--- config.mk ---
export PLATFORM = ihp-sg13g2
export DESIGN_NAME = cache_arbiter_flat
export DESIGN_NICKNAME = d
export VERILOG_FILES = /design/src/rtl/cache_arbiter_if.sv /design/src/rtl/cache_arbiter.sv /design/src/flat_wrapper.sv
export SDC_FILE = /design/constraint.sdc
export NUM_CORES = 1
export LEC_CHECK = 0
export BUFFER_PORTS_ARGS = -buffer_cell sg13g2_buf_4
export CAP_MARGIN = 20
export CELL_PAD_IN_SITES_DETAIL_PLACEMENT = 0
export CELL_PAD_IN_SITES_GLOBAL_PLACEMENT = 1
export CORE_AREA = 20 20 546 549
export DETAILED_ROUTE_END_ITERATION = 10
export DIE_AREA = 0 0 566 569
export PLACE_DENSITY_LB_ADDON = 0.08
export SETUP_SLACK_MARGIN = 0.05
export SYNTH_ARGS = -nofsm -noshare
export SYNTH_HDL_FRONTEND = slang
export SYNTH_SLANG_ARGS = --single-unit
--- constraint.sdc ---
create_clock -name clk -period 2.34 [get_ports clk]
set_input_delay 0.351 -clock clk [delete_from_list [all_inputs] [get_ports clk]]
set_output_delay 0.351 -clock clk [all_outputs]
set_load 0.005 [all_outputs]
--- src/rtl/cache_arbiter_if.sv ---
// Whole-line request/response port shared by the I-cache, D-cache and adaptor sides
// of cache_arbiter. The master drives the request; the slave returns data and resp.
interface cache_arbiter_if #(
   parameter int ADDR_W = 32,
   parameter int LINE_W = 256
);
   logic              read;
   logic              write;
   logic [ADDR_W-1:0] addr;
   logic [LINE_W-1:0] wdata;
   logic [LINE_W-1:0] rdata;
   logic              resp;

   modport master (
      output read, write, addr, wdata,
      input  rdata, resp
   );

   modport slave (
      input  read, write, addr, wdata,
      output rdata, resp
   );
endinterface

--- src/rtl/cache_arbiter.sv ---
// Arbitrates whole-line misses/writebacks from the I-cache and D-cache onto the single
// cacheline adaptor port, one transaction at a time, returning resp only to the winner.
module cache_arbiter #(
   parameter int ADDR_W      = 32,
   parameter int LINE_W      = 256,
   parameter bit ROUND_ROBIN = 1'b1
) (
   input logic            clk,
   input logic            rst,
   cache_arbiter_if.slave  i_bus,
   cache_arbiter_if.slave  d_bus,
   cache_arbiter_if.master m_bus
);

   typedef enum logic [1:0] {
      IDLE   = 2'd0,
      BUSY_I = 2'd1,
      BUSY_D = 2'd2,
      DONE   = 2'd3
   } state_e;

   state_e            state_q, state_d;
   logic              last_d_q, last_d_d;   // 1: most recent grant went to the D-cache
   logic              m_read_q, m_read_d;
   logic              m_write_q, m_write_d;
   logic [ADDR_W-1:0] m_addr_q, m_addr_d;
   logic [LINE_W-1:0] m_wdata_q, m_wdata_d;

   logic i_req;
   logic d_req;
   logic grant_d;

   assign i_req   = i_bus.read;
   assign d_req   = d_bus.read | d_bus.write;
   assign grant_d = d_req & (~i_req | ~ROUND_ROBIN | ~last_d_q);

   // NOTE: state flops use non-blocking assignments so every flop samples pre-edge values.
   always_ff @(posedge clk) begin
      if (rst) begin
         state_q   <= IDLE;
         last_d_q  <= 1'b0;
         m_read_q  <= 1'b0;
         m_write_q <= 1'b0;
         m_addr_q  <= '0;
         m_wdata_q <= '0;
      end else begin
         state_q   <= state_d;
         last_d_q  <= last_d_d;
         m_read_q  <= m_read_d;
         m_write_q <= m_write_d;
         m_addr_q  <= m_addr_d;
         m_wdata_q <= m_wdata_d;
      end
   end

   // NOTE: every signal gets a hold default first, so no path through the case infers a latch.
   always_comb begin
      state_d   = state_q;
      last_d_d  = last_d_q;
      m_read_d  = m_read_q;
      m_write_d = m_write_q;
      m_addr_d  = m_addr_q;
      m_wdata_d = m_wdata_q;
      unique case (state_q)
         IDLE: begin
            if (i_req | d_req) begin
               last_d_d = grant_d;
               if (grant_d) begin
                  state_d   = BUSY_D;
                  m_addr_d  = d_bus.addr;
                  m_write_d = d_bus.write;
                  m_read_d  = ~d_bus.write;   // a simultaneous read is dropped in favour of the writeback
                  if (d_bus.write) m_wdata_d = d_bus.wdata;
               end else begin
                  state_d   = BUSY_I;
                  m_addr_d  = i_bus.addr;
                  m_read_d  = 1'b1;
                  m_write_d = 1'b0;
               end
            end
         end
         BUSY_I, BUSY_D: begin
            if (m_bus.resp) begin
               state_d   = DONE;
               m_read_d  = 1'b0;
               m_write_d = 1'b0;
            end
         end
         DONE:    state_d = IDLE;
         default: state_d = IDLE;
      endcase
   end

   always_comb begin
      i_bus.resp = 1'b0;
      d_bus.resp = 1'b0;
      if (!rst && m_bus.resp) begin
         i_bus.resp = (state_q == BUSY_I);
         d_bus.resp = (state_q == BUSY_D);
      end
   end

   assign i_bus.rdata = m_bus.rdata;
   assign d_bus.rdata = m_bus.rdata;
   assign m_bus.read  = m_read_q;
   assign m_bus.write = m_write_q;
   assign m_bus.addr  = m_addr_q;
   assign m_bus.wdata = m_wdata_q;

endmodule
--- src/flat_wrapper.sv ---
// flat-port wrapper written by rule: the top's interface ports become plain ports
module cache_arbiter_flat 
#(
   parameter int ADDR_W      = 32,
   parameter int LINE_W      = 256,
   parameter bit ROUND_ROBIN = 1'b1
)
  (clk, rst, i_bus_read, i_bus_write, i_bus_addr, i_bus_wdata, i_bus_rdata, i_bus_resp, d_bus_read, d_bus_write, d_bus_addr, d_bus_wdata, d_bus_rdata, d_bus_resp, m_bus_read, m_bus_write, m_bus_addr, m_bus_wdata, m_bus_rdata, m_bus_resp);
  cache_arbiter_if #(.ADDR_W(ADDR_W), .LINE_W(LINE_W)) i_bus_i ();
  cache_arbiter_if #(.ADDR_W(ADDR_W), .LINE_W(LINE_W)) d_bus_i ();
  cache_arbiter_if #(.ADDR_W(ADDR_W), .LINE_W(LINE_W)) m_bus_i ();
  input logic clk;
  input logic rst;
  input wire logic [$bits(i_bus_i.read)-1:0] i_bus_read;
  input wire logic [$bits(i_bus_i.write)-1:0] i_bus_write;
  input wire logic [$bits(i_bus_i.addr)-1:0] i_bus_addr;
  input wire logic [$bits(i_bus_i.wdata)-1:0] i_bus_wdata;
  output wire logic [$bits(i_bus_i.rdata)-1:0] i_bus_rdata;
  output wire logic [$bits(i_bus_i.resp)-1:0] i_bus_resp;
  input wire logic [$bits(d_bus_i.read)-1:0] d_bus_read;
  input wire logic [$bits(d_bus_i.write)-1:0] d_bus_write;
  input wire logic [$bits(d_bus_i.addr)-1:0] d_bus_addr;
  input wire logic [$bits(d_bus_i.wdata)-1:0] d_bus_wdata;
  output wire logic [$bits(d_bus_i.rdata)-1:0] d_bus_rdata;
  output wire logic [$bits(d_bus_i.resp)-1:0] d_bus_resp;
  output wire logic [$bits(m_bus_i.read)-1:0] m_bus_read;
  output wire logic [$bits(m_bus_i.write)-1:0] m_bus_write;
  output wire logic [$bits(m_bus_i.addr)-1:0] m_bus_addr;
  output wire logic [$bits(m_bus_i.wdata)-1:0] m_bus_wdata;
  input wire logic [$bits(m_bus_i.rdata)-1:0] m_bus_rdata;
  input wire logic [$bits(m_bus_i.resp)-1:0] m_bus_resp;
  assign i_bus_i.read = i_bus_read;
  assign i_bus_i.write = i_bus_write;
  assign i_bus_i.addr = i_bus_addr;
  assign i_bus_i.wdata = i_bus_wdata;
  assign i_bus_rdata = i_bus_i.rdata;
  assign i_bus_resp = i_bus_i.resp;
  assign d_bus_i.read = d_bus_read;
  assign d_bus_i.write = d_bus_write;
  assign d_bus_i.addr = d_bus_addr;
  assign d_bus_i.wdata = d_bus_wdata;
  assign d_bus_rdata = d_bus_i.rdata;
  assign d_bus_resp = d_bus_i.resp;
  assign m_bus_read = m_bus_i.read;
  assign m_bus_write = m_bus_i.write;
  assign m_bus_addr = m_bus_i.addr;
  assign m_bus_wdata = m_bus_i.wdata;
  assign m_bus_i.rdata = m_bus_rdata;
  assign m_bus_i.resp = m_bus_resp;
  cache_arbiter #(.ADDR_W(ADDR_W), .LINE_W(LINE_W), .ROUND_ROBIN(ROUND_ROBIN)) u_core (.clk(clk), .rst(rst), .i_bus(i_bus_i), .d_bus(d_bus_i), .m_bus(m_bus_i));
endmodule
==> results of run 1 <==
layer usage:
| layer | track usage [%] | vias up | wire, um |
|---|---|---|---|
| Metal4 | 0.1444 | 44 | 770 |
| Metal3 | 10.28 | 193 | 71930 |
| Metal1 | - | 6358 | - |
| Metal5 | 0.3039 | - | 2141 |
| Metal2 | 8.889 | 5976 | 51910 |
power by group through the flow:
stage          Clock [uW]  Sequential, uW  Combinational [uW]
5_1_grt              5400            8720                5610
3_3_place_gp            0            8690                5290
3_5_place_dp            0            8710                5230
6_report             4940            8630                4980
4_1_cts              5180            8650                5240
2_1_floorplan           0            8560                3340
synth_stat cells:
master	instances	area, sq um
sg13g2_a22oi_1	1	10.85
sg13g2_nor2_2	1	10.89
sg13g2_buf_1	549	3984
sg13g2_nor3_1	2	18.14
sg13g2_o21ai_1	34	308.4
sg13g2_a21o_1	1	12.70
sg13g2_or2_1	1	9.072
sg13g2_a21oi_2	240	3484
sg13g2_nor2b_1	6	54.43
sg13g2_and2_1	1	9.072
sg13g2_dfrbpq_1	293	14350
sg13g2_nor2_1	3	21.77
sg13g2_a221oi_1	1	14.52
sg13g2_buf_8	29	684.0
sg13g2_and3_1	1	12.70
sg13g2_inv_1	2	10.89
sg13g2_buf_4	3	43.55
sg13g2_buf_2	7	63.50
sg13g2_buf_16	30	1361
sg13g2_mux2_1	1	18.14
sg13g2_a21oi_1	83	753.0
sg13g2_nand2_2	231	2515
sg13g2_tiehi	1	7.258
sg13g2_nand2_1	317	2301
sg13g2_nand3_1	1	9.072
sg13g2_nand2b_1	2	18.14
sg13g2_nor4_1	1	10.89
critical path, stage by stage (launching register included):
cell,delay [ns]
sg13g2_dfrbpq_1,0.22
sg13g2_nor2_2,0.16
sg13g2_nand3_1,0.63
sg13g2_buf_8,0.25
sg13g2_buf_2,0.14
sg13g2_buf_2,0.14
sg13g2_nand2_1,0.07
sg13g2_a21oi_2,0.06
final timing paths:
path,start,to,slack (ns),depth (start not counted)
hold reg to reg,u_core.m_bus.wdata[200],u_core.m_bus.wdata[200],0.30,2
setup / recovery,u_core.state_q[0],u_core.m_bus.wdata[20],0.54,7
setup reg to reg,u_core.state_q[0],u_core.m_bus.wdata[20],0.54,7
hold / removal,d_bus_wdata[246],u_core.m_bus.wdata[246],0.21,3
metrics by stage:
step                hold slack [ns]  instance area, sq um  util, %
floorplan                    0.2853                 32220        -
finish                       0.2139                 38860    14.07
CTS                         0.06587                 38860    14.07
detailed placement           0.2921                 36630    13.26
global route                0.05308                 38860    14.07
global placement             0.2931                 36630    13.26
logic make-up (layout without fill, tap and decap cells):
group / count (synthesis) / in the layout / synth area share, %
buf+inv: 620 / 842 / 20.42
compound gates: 360 / 360 / 15.23
simple gates: 567 / 567 / 16.58
other cells: 1 / 293 / 0.02411
mux: 1 / 1 / 0.06028
flops: 293 / 293 / 47.69
cell usage in the layout, fill, tap and decap left out:
master / synthesis / routed
sg13g2_a21o_1: 1 / 1
sg13g2_a21oi_1: 83 / 83
sg13g2_a21oi_2: 240 / 240
sg13g2_a221oi_1: 1 / 1
sg13g2_a22oi_1: 1 / 1
sg13g2_and2_1: 1 / 1
sg13g2_and3_1: 1 / 1
sg13g2_buf_1: 549 / 116
sg13g2_buf_16: 30 / 49
sg13g2_buf_2: 7 / 32
sg13g2_buf_4: 3 / 629
sg13g2_buf_8: 29 / 12
sg13g2_dfrbpq_1: 293 / 293
sg13g2_inv_1: 2 / 3
sg13g2_inv_2: 0 / 1
sg13g2_mux2_1: 1 / 1
sg13g2_nand2_1: 317 / 317
sg13g2_nand2_2: 231 / 231
sg13g2_nand2b_1: 2 / 2
sg13g2_nand3_1: 1 / 1
sg13g2_nor2_1: 3 / 3
sg13g2_nor2_2: 1 / 1
sg13g2_nor2b_1: 6 / 6
sg13g2_nor3_1: 2 / 2
sg13g2_nor4_1: 1 / 1
sg13g2_o21ai_1: 34 / 34
sg13g2_or2_1: 1 / 1
sg13g2_tiehi: 1 / 293
registers in the layout (all words and copies together) (netlist names):
signal              flops
u_core.state_q          2
u_core.last_d_q         1
u_core.m_bus.wdata    256
u_core.m_bus.addr      32
u_core.m_bus.read       1
u_core.m_bus.write      1
area by class of cell:
class / instances / share of cell area, %
multi-input combinational: 928 / 24.68
clock inverter: 2 / 0.03268
inverter: 2 / 0.02801
tie: 293 / 5.472
sequential: 293 / 36.93
timing repair buffer: 789 / 27.13
clock buffer: 49 / 5.719
==> reports/metrics.json, run 1 <==
{
  "outcome": {"value": "complete, no violations"},
  "floorplan.io_pins": {"value": 1643},
  "synth_seq_area_share": {"value": 47.69, "unit": "%"},
  "avgViaCountPerCell": {"value": 5.336},
  "timing.max_slew.rel_slack": {"value": 70.97, "unit": "%"},
  "worstSkewPairLatency": {"value": 0.30, "unit": "ns"},
  "switchingPower": {"value": 4987, "unit": "uW"},
  "die_w": {"value": 566, "unit": "um"},
  "powerDensity": {"value": 477.4, "unit": "mW/mm^2"},
  "critical_path.endpoint_type": {"value": "flop"},
  "tritoncts_num_sinks": {"value": 293},
  "cts.repair.resized": {"value": 0},
  "clock_tree.htree_level_count": {"value": 3},
  "number_of_warnings_printed_during_yosys_synthesis": {"value": 1},
  "n_antenna_cell": {"value": 0},
  "setup-tns-final": {"value": 0, "unit": "ns"},
  "area_delta_synth_final": {"value": 29.12, "unit": "%"},
  "final-max-slew-violation-count": {"value": 0},
  "post-route-min-period": {"value": 1.801, "unit": "ns"},
  "ctsLongestPathBuffers": {"value": 3},
  "drv_fanout": {"value": 0},
  "multiInputGateArea": {"value": 0.009591, "unit": "sq mm"},
  "detailed_routing_iterations_pass_1": {"value": 4},
  "grt_remaining_overflow": {"value": 0},
  "die_area": {"value": 0.3221, "unit": "sq mm"},
  "rsz0062_at_grt": {"value": "no"},
  "worst-setup-path-type": {"value": "flop to flop"},
  "combinational_power_share": {"value": 26.9, "unit": "%"},
  "regArea": {"value": 0.01435, "unit": "sq mm"},
  "avgSynthCellArea": {"value": 16.34, "unit": "sq um"},
  "max_clock_freq": {"value": 0.5553, "unit": "GHz"},
  "num_tap_cells": {"value": 0},
  "routed_wirelength": {"value": 126.8, "unit": "mm"},
  "synthesis.area": {"value": 0.03010, "unit": "sq mm"},
  "avgRoutedWirePerCell": {"value": 53.80, "unit": "um"},
  "path_clk_slew": {"value": 0.03, "unit": "ns"},
  "cp_max_fo": {"value": 8},
  "leakagePower": {"value": 15.06, "unit": "uW"},
  "initial_drc_count": {"value": 368},
  "final_cells": {"value": 2356},
  "place.gp.congestion": {"value": 0.5634},
  "number_of_global_route_vias_before_repair": {"value": 14860},
  "worst-endpoint-arrival": {"value": 1.97, "unit": "ns"},
  "clock_power_share": {"value": 26.6, "unit": "%"},
  "sequentialPowerShare": {"value": 46.5, "unit": "%"},
  "port_buffers": {"value": 617},
  "placement_rows": {"value": 139},
  "cts_tree": {"value": "built"},
  "inserted_clock_buffers": {"value": 46},
  "timing.hold.worst.class": {"value": "input pin to flop"},
  "cts_hold_buf": {"value": 0},
  "fillerInstances": {"value": 20310},
  "ys_ff_latch": {"value": 293},
  "grt_start_max_net_pins": {"value": 9},
  "finalWorstSetupSlack": {"value": 0.5391, "unit": "ns"},
  "synth_cell_type_count": {"value": 27},
  "finalCritPeriodShare": {"value": 76.96, "unit": "%"},
  "cellInternalPower": {"value": 13550, "unit": "uW"},
  "synth_cells": {"value": 1842},
  "hold_viol_final": {"value": 0},
  "finalSetupViolations": {"value": 0},
  "timing_worst_slew_pin_value": {"value": 0.7280, "unit": "ns"},
  "die_h": {"value": 569, "unit": "um"},
  "p_total": {"value": 18550, "unit": "uW"},
  "postRouteAntennaNets": {"value": 0},
  "dp_cells": {"value": 2305},
  "max-vdd-ir-drop": {"value": 7.072, "unit": "mV"},
  "switching_part_of_the_total": {"value": 26.88, "unit": "%"},
  "share_of_final_layout_standard_cells_stronger_than_drive_strength_1": {"value": 50.72, "unit": "%"},
  "grt_antenna_before_repair": {"value": 0},
  "core": {"value": 0.2762, "unit": "sq mm"},
  "number_of_max_cap_violations": {"value": 0},
  "worst_path_required_time": {"value": 2.51, "unit": "ns"},
  "vias": {"value": 12570},
  "clockRootBuffer": {"value": "sg13g2_buf_16"},
  "route.detailed.drc": {"value": 0},
  "pre_cts_ws": {"value": 0.2183, "unit": "ns"},
  "initial_utilization": {"value": 10.90, "unit": "%"},
  "start_kind": {"value": "flop"},
  "dpl.hpwl": {"value": 109.0, "unit": "mm"},
  "layout_skew": {"value": 0.01067, "unit": "ns"},
  "grt.total_usage": {"value": 4.959, "unit": "%"},
  "grt_first_pass_wirelength": {"value": 163.0, "unit": "mm"},
  "cts_setup_buffers": {"value": 0},
  "nNetsFinal": {"value": 3192}
}
(Power assumes the default switching activity.)
==> run 2, diff against run 1 <==
clock period = 1.6 ns   (was 2.34 ns; I/O delays follow)
==> reports/metrics.json, run 2 (synthesized netlist as in run 1, its figures left out) <==
{
  "area_delta_synth_final": {"value": 43.60, "unit": "%"},
  "layout_skew": {"value": 0.01164, "unit": "ns", "change": "+0.0009728 ns"},
  "grt_remaining_overflow": {"value": 0, "change": "unchanged"},
  "setup-tns-final": {"value": 0, "unit": "ns", "change": "unchanged"},
  "cp_max_fo": {"value": 7, "change": "-1"},
  "inserted_clock_buffers": {"value": 46, "change": "unchanged"},
  "number_of_global_route_vias_before_repair": {"value": 16370, "change": "+10%"},
  "worst-setup-path-type": {"value": "flop to flop"},
  "worst-endpoint-arrival": {"value": 1.56, "unit": "ns", "change": "-0.41 ns"},
  "finalWorstSetupSlack": {"value": 0.2251, "unit": "ns", "change": "-0.3140 ns"},
  "timing_worst_slew_pin_value": {"value": 0.2994, "unit": "ns", "change": "-0.4286 ns"},
  "drv_fanout": {"value": 0, "change": "unchanged"},
  "vias": {"value": 13580, "change": "+8.1%"},
  "share_of_final_layout_standard_cells_stronger_than_drive_strength_1": {"value": 46.10, "unit": "%", "change": "-4.6 points"},
  "post-route-min-period": {"value": 1.375, "unit": "ns", "change": "-0.4260 ns"},
  "floorplan.io_pins": {"value": 1643, "change": "unchanged"},
  "path_clk_slew": {"value": 0.03, "unit": "ns", "change": "about the same"},
  "detailed_routing_iterations_pass_1": {"value": 4, "change": "unchanged"},
  "dr.max_layer_used": {"value": "Metal5"},
  "critical_path.endpoint_type": {"value": "flop"},
  "die_w": {"value": 566, "unit": "um", "change": "unchanged"},
  "num_tap_cells": {"value": 0, "change": "unchanged"},
  "max_clock_freq": {"value": 0.7273, "unit": "GHz", "change": "+31%"},
  "fillerInstances": {"value": 20130, "change": "-0.88%"},
  "avgRoutedWirePerCell": {"value": 48.77, "unit": "um", "change": "-9.4%"},
  "placement_rows": {"value": 139, "change": "unchanged"},
  "powerDensity": {"value": 640.9, "unit": "mW/mm^2", "change": "+34%"},
  "grt_antenna_before_repair": {"value": 0, "change": "unchanged"},
  "place.gp.congestion": {"value": 0.5664, "change": "+0.53%"},
  "clockRootBuffer": {"value": "sg13g2_buf_16"},
  "metal4WireLength": {"value": 889, "unit": "um", "change": "+15%"},
  "postRouteAntennaNets": {"value": 0, "change": "unchanged"},
  "dpl.hpwl": {"value": 110.2, "unit": "mm", "change": "+1.1%"},
  "final-max-slew-violation-count": {"value": 0, "change": "unchanged"},
  "outcome": {"value": "complete, no violations"},
  "grt_first_pass_wirelength": {"value": 168.1, "unit": "mm", "change": "+3.2%"},
  "max-vdd-ir-drop": {"value": 19.38, "unit": "mV", "change": "+170%"},
  "final_cell_mix": {"value": "sg13g2_buf_4 (633), sg13g2_nand2_1 (317), sg13g2_dfrbpq_1 (293), sg13g2_tiehi (293), sg13g2_dlygate4sd3_1 (258)"},
  "finalCritPeriodShare": {"value": 85.93, "unit": "%", "change": "+9.0 points"},
  "hold_viol_final": {"value": 0, "change": "unchanged"},
  "metal3_length": {"value": 71.40, "unit": "mm", "change": "-0.74%"},
  "die_area": {"value": 0.3221, "unit": "sq mm", "change": "unchanged"},
  "number_of_max_cap_violations": {"value": 0, "change": "unchanged"},
  "cts_tree": {"value": "built"},
  "ctsLongestPathBuffers": {"value": 3, "change": "unchanged"},
  "flip_flop_count_of_the_largest_register_after_layout": {"value": 256, "change": "unchanged"},
  "finalSetupViolations": {"value": 0, "change": "unchanged"},
  "leakagePower": {"value": 14.87, "unit": "uW", "change": "-1.3%"},
  "start_kind": {"value": "flop"},
  "port_buffers": {"value": 617, "change": "unchanged"},
  "rsz0062_at_grt": {"value": "no"},
  "timing.max_slew.rel_slack": {"value": 88.06, "unit": "%", "change": "+17 points"},
  "grt_start_max_net_pins": {"value": 9, "change": "unchanged"},
  "avgViaCountPerCell": {"value": 5.175, "change": "-3.0%"},
  "n_antenna_cell": {"value": 0, "change": "unchanged"},
  "pre_cts_ws": {"value": 0.03454, "unit": "ns", "change": "-0.1837 ns"},
  "die_h": {"value": 569, "unit": "um", "change": "unchanged"},
  "core": {"value": 0.2762, "unit": "sq mm", "change": "unchanged"},
  "grt.total_usage": {"value": 5.036, "unit": "%", "change": "+0.077 points"},
  "worst_path_required_time": {"value": 1.78, "unit": "ns", "change": "-0.73 ns"},
  "clock_tree.htree_level_count": {"value": 3, "change": "unchanged"},
  "timing.hold.worst.class": {"value": "input pin to flop"},
  "initial_utilization": {"value": 10.90, "unit": "%", "change": "unchanged"},
  "nNetsFinal": {"value": 3462, "change": "+8.5%"},
  "metal2_length": {"value": 52.87, "unit": "mm", "change": "+1.8%"},
  "routed_wirelength": {"value": 128.0, "unit": "mm", "change": "+1.0%"},
  "initial_drc_count": {"value": 362, "change": "-1.6%"},
  "route.detailed.drc": {"value": 0, "change": "unchanged"},
  "layout.cells.most_common": {"value": "sg13g2_buf_4"},
  "tritoncts_num_sinks": {"value": 293, "change": "unchanged"},
  "worstSkewPairLatency": {"value": 0.31, "unit": "ns", "change": "about the same"}
}
-- run 2: path summary, 6_finish.rpt --
| path | from | end | slack, ns | cells past startpoint |
|---|---|---|---|---|
| min reg2reg | u_core.m_bus.wdata[214] | u_core.m_bus.wdata[214] | 0.30 | 2 |
| min | d_bus_wdata[225] | u_core.m_bus.wdata[225] | 0.12 | 3 |
| max | u_core.state_q[0] | u_core.m_bus.wdata[98] | 0.23 | 8 |
| max reg2reg | u_core.state_q[0] | u_core.m_bus.wdata[98] | 0.23 | 8 |
-- run 2: layout make-up --
class / count / area (sq um) / share of cell area, %
Multi-Input combinational cell: 928 / 9591 / 22.19
Timing Repair Buffer: 1059 / 14890 / 34.46
Inverter: 2 / 10.89 / 0.02519
Sequential cell: 293 / 14350 / 33.21
Clock buffer: 50 / 2246 / 5.197
Tie cell: 293 / 2126 / 4.920
-- run 2: worst max-delay path: stages, from the launching register on --
cell,delay (ns)
sg13g2_dfrbpq_1,0.22
sg13g2_nor2_2,0.10
sg13g2_and3_2,0.20
sg13g2_buf_8,0.12
sg13g2_buf_8,0.10
sg13g2_buf_1,0.13
sg13g2_buf_2,0.17
sg13g2_nand2_2,0.13
sg13g2_a21oi_2,0.07
-- run 2: what timing repair did --
item                                   in CTS  in global routing
endpoints found under the hold margin     253                  5
gates resized for setup                     1                 15
setup endpoints to repair                   2                123
setup buffers                               0                  1
hold buffers                              253                  5
pin swaps                                   0                  1
-- run 2: where the power goes --
group          internal (uW)  switching [uW]
registers              12000             612
clock network           4500            2690
logic                   3710            4200
total                  20200            7500
-- run 2: layer usage --
| layer | vias to the layer above | track usage [%] |
|---|---|---|
| Metal1 | 6905 | - |
| Metal3 | 221 | 10.15 |
| Metal4 | 62 | 0.1444 |
| Metal5 | - | 0.4073 |
| Metal2 | 6396 | 9.259 |
-- run 2: through the flow --
| stage | total power (uW) | instances | utilization [%] | cell area (sq um) | hold slack (ns) |
|---|---|---|---|---|---|
| global route | 29480 | 2625 | 15.65 | 43220 | 0.0008492 |
| floorplan | 17410 | 2134 | - | 32220 | 0.2853 |
| global placement | 20530 | 2316 | 13.29 | 36710 | 0.2933 |
| CTS | 28390 | 2619 | 15.60 | 43080 | 0.0002171 |
| detailed placement | 20480 | 2316 | 13.29 | 36710 | 0.2933 |
| finish | 27700 | 2625 | 15.65 | 43220 | 0.1202 |
==> run 3, diff against run 2 <==
CTS_BUF_LIST = sg13g2_buf_2   (was unset)
==> reports/metrics.json, run 3 (synthesized netlist as in run 1, its figures left out) <==
{
  "initial_drc_count": {"value": 477, "change": "+32%"},
  "rsz0062_at_grt": {"value": "yes"},
  "num_tap_cells": {"value": 0, "change": "unchanged"},
  "worstSkewPairLatency": {"value": 0.77, "unit": "ns", "change": "+0.46 ns"},
  "detailed_place.area": {"value": 0.03671, "unit": "sq mm", "change": "unchanged"},
  "vias": {"value": 15930, "change": "+17%"},
  "worst-setup-path-type": {"value": "flop to flop"},
  "ctsLongestPathBuffers": {"value": 3, "change": "unchanged"},
  "timing.critical_path.max_delay_family": {"value": "buffers and inverters"},
  "number_of_global_route_vias_before_repair": {"value": 17710, "change": "+8.2%"},
  "max-vdd-ir-drop": {"value": 14.74, "unit": "mV", "change": "-24%"},
  "final_cell_mix": {"value": "sg13g2_dlygate4sd3_1 (668), sg13g2_buf_4 (350), sg13g2_nand2_1 (316)"},
  "die_h": {"value": 569, "unit": "um", "change": "unchanged"},
  "route.detailed.drc": {"value": 0, "change": "unchanged"},
  "max_clock_freq": {"value": 0.6288, "unit": "GHz", "change": "-14%"},
  "share_of_final_layout_standard_cells_stronger_than_drive_strength_1": {"value": 47.73, "unit": "%", "change": "+1.6 points"},
  "flip_flop_count_of_the_largest_register_after_layout": {"value": 256, "change": "unchanged"},
  "finalSetupViolations": {"value": 0, "change": "unchanged"},
  "worstPathBufferInverterCount": {"value": 17, "change": "+13"},
  "timing.hold.worst.class": {"value": "input pin to flop"},
  "maximum_single_stage_delay_on_the_critical_path": {"value": 0.21, "unit": "ns", "change": "about the same"},
  "crit_path_frequent_cell": {"value": "sg13g2_buf_1"},
  "detailed_routing_iterations_pass_1": {"value": 4, "change": "unchanged"},
  "placement_rows": {"value": 139, "change": "unchanged"},
  "avgRoutedWirePerCell": {"value": 39.93, "unit": "um", "change": "-18%"},
  "die_area": {"value": 0.3221, "unit": "sq mm", "change": "unchanged"},
  "r2r.worst_path.cells": {"value": 19, "change": "+11"},
  "layout.cells.most_common": {"value": "sg13g2_dlygate4sd3_1"},
  "hold_viol_final": {"value": 0, "change": "unchanged"},
  "cp_max_fo": {"value": 2, "change": "-5"},
  "clockRootBuffer": {"value": "sg13g2_buf_2"},
  "tritoncts_num_sinks": {"value": 293, "change": "unchanged"},
  "routed_wirelength": {"value": 133.7, "unit": "mm", "change": "+4.4%"},
  "area_delta_synth_final": {"value": 79.05, "unit": "%"},
  "dpl.hpwl": {"value": 110.2, "unit": "mm", "change": "unchanged"},
  "cts_tree": {"value": "built"},
  "drv_fanout": {"value": 1, "change": "+1"},
  "die_w": {"value": 566, "unit": "um", "change": "unchanged"},
  "floorplan.io_pins": {"value": 1643, "change": "unchanged"},
  "avgViaCountPerCell": {"value": 4.759, "change": "-8.0%"},
  "leakagePower": {"value": 14.38, "unit": "uW", "change": "-3.3%"},
  "worst-endpoint-arrival": {"value": 2.23, "unit": "ns", "change": "+0.67 ns"},
  "grt_start_max_net_pins": {"value": 17, "change": "+8"},
  "initial_utilization": {"value": 10.90, "unit": "%", "change": "unchanged"},
  "cp.depth": {"value": 19, "change": "+11"},
  "grt.total_usage": {"value": 5.156, "unit": "%", "change": "+0.12 points"},
  "path_cells": {"value": "buf_1 > buf_1 > buf_1 > buf_1 > buf_1 > buf_1 > buf_1 > buf_1 > buf_1 > buf_1 > buf_1 > buf_1 > buf_1 > buf_1 > buf_1 > buf_1 > buf_1 > nand2_2 > a21oi_2"},
  "critical_path.endpoint_type": {"value": "flop"},
  "timing.max_slew.rel_slack": {"value": 83.08, "unit": "%", "change": "-5.0 points"},
  "finish.instance_area": {"value": 0.05389, "unit": "sq mm", "change": "+25%"},
  "failing_checks": {"value": "fanout limit"},
  "core": {"value": 0.2762, "unit": "sq mm", "change": "unchanged"},
  "place.gp.congestion": {"value": 0.5664, "change": "unchanged"},
  "outcome": {"value": "finished with violations"},
  "grt_remaining_overflow": {"value": 0, "change": "unchanged"},
  "fillerInstances": {"value": 19840, "change": "-1.4%"},
  "grt_antenna_before_repair": {"value": 3, "change": "+3"},
  "clock_tree.htree_level_count": {"value": 4, "change": "+1"},
  "nNetsFinal": {"value": 4126, "change": "+19%"},
  "postRouteAntennaNets": {"value": 0, "change": "unchanged"},
  "grt_first_pass_wirelength": {"value": 173.1, "unit": "mm", "change": "+3.0%"},
  "timing_worst_slew_pin_value": {"value": 0.4244, "unit": "ns", "change": "+0.1250 ns"},
  "inserted_clock_buffers": {"value": 113, "change": "+150%"},
  "layout_skew": {"value": 0.06018, "unit": "ns", "change": "+0.04854 ns"},
  "final-max-slew-violation-count": {"value": 0, "change": "unchanged"},
  "holdPathStages": {"value": 4, "change": "+1"},
  "number_of_max_cap_violations": {"value": 0, "change": "unchanged"},
  "path_clk_slew": {"value": 0.06, "unit": "ns", "change": "+0.03 ns"},
  "dp_cells": {"value": 2316, "change": "unchanged"},
  "finalCritPeriodShare": {"value": 99.40, "unit": "%", "change": "+13 points"},
  "post-route-min-period": {"value": 1.590, "unit": "ns", "change": "+0.2154 ns"},
  "critPathSlowestCell": {"value": "sg13g2_dfrbpq_2"},
  "start_kind": {"value": "flop"},
  "worst_path_required_time": {"value": 2.24, "unit": "ns", "change": "+0.46 ns"},
  "port_buffers": {"value": 617, "change": "unchanged"},
  "final_cells": {"value": 3347, "change": "+28%"},
  "powerDensity": {"value": 511.6, "unit": "mW/mm^2", "change": "-20%"}
}
==> run 3: changes by cell type in the layout (fill, tap and decap cells not counted), moves of 6 or more <==
cell,previous run,this run
sg13g2_buf_16,49,4
sg13g2_dfrbpq_1,293,2
sg13g2_buf_8,13,308
sg13g2_buf_4,633,350
sg13g2_buf_2,42,161
sg13g2_dlygate4sd3_1,258,668
sg13g2_buf_1,114,277
sg13g2_dfrbpq_2,0,291
sg13g2_inv_1,2,57
sg13g2_inv_2,0,6
==> run 3: final timing paths <==
path,start,endpoint,slack (ns)
worst max register to register,u_core.m_bus.wdata[124],u_core.m_bus.wdata[124],0.01
worst max-delay path,u_core.m_bus.wdata[124],u_core.m_bus.wdata[124],0.01
worst min register to register,u_core.m_bus.wdata[198],u_core.m_bus.wdata[198],0.31
worst min-delay path,rst,u_core.m_bus.wdata[213],0.30
==> run 3: stage by stage <==
stage	total power, uW	setup slack (ns)	TNS, ns	utilization (%)	hold slack [ns]
floorplan	17410	0.5713	0	-	0.2853
global placement	20530	0.02842	0	13.29	0.2933
detailed placement	20480	0.03454	0	13.29	0.2933
CTS	25520	-0.08758	-0.1583	16.77	-0.4677
global route	29530	-0.2915	-1.297	19.52	0.04429
finish	27570	0.009672	0	19.52	0.2962
==> run 3: report_power, final <==
group / internal, uW / total [uW] / switching [uW]
clock network: 1500 / 4010 / 2500
registers: 12200 / 13100 / 828
logic: 6120 / 10500 / 4390
total: 19800 / 27600 / 7710
==> run 3: worst register-to-register path, delay by kind of cell (launching register included) <==
kind	cells	stage delay, ns
buf+inv	17	1.14
flops	1	0.21
compound gates	1	0.06
simple gates	1	0.05
==> run 3: layer usage <==
| layer | wire length [um] | vias up | share of wire [%] | global-route usage, % |
|---|---|---|---|---|
| Metal1 | - | 8256 | - | - |
| Metal4 | 987 | 64 | 0.74 | 0.1444 |
| Metal3 | 72880 | 235 | 55 | 10.40 |
| Metal2 | 56830 | 7372 | 43 | 9.470 |
| Metal5 | 2956 | - | 2.2 | 0.4187 |
==> run 3: area by class of cell <==
cell class | count | area, sq um | area share [%]
antenna | 1 | 5.443 | 0.01010
tie | 293 | 2126 | 3.946
timing repair buffer | 1656 | 25900 | 48.05
multi-input combinational | 928 | 9605 | 17.82
sequential | 293 | 14880 | 27.61
clock buffer | 113 | 1025 | 1.902
inverter | 2 | 10.89 | 0.02020
clock inverter | 61 | 342.9 | 0.6363
==> run 3: timing repair <==
| action | 4_1_cts | 5_1_grt |
|---|---|---|
| hold endpoints to repair | 293 | 218 |
| setup buffers | 4 | 183 |
| setup endpoints to repair | 13 | 418 |
| gates resized for setup | 14 | 641 |
| hold buffers | 500 | 172 |
| pin swaps | 2 | 4 |
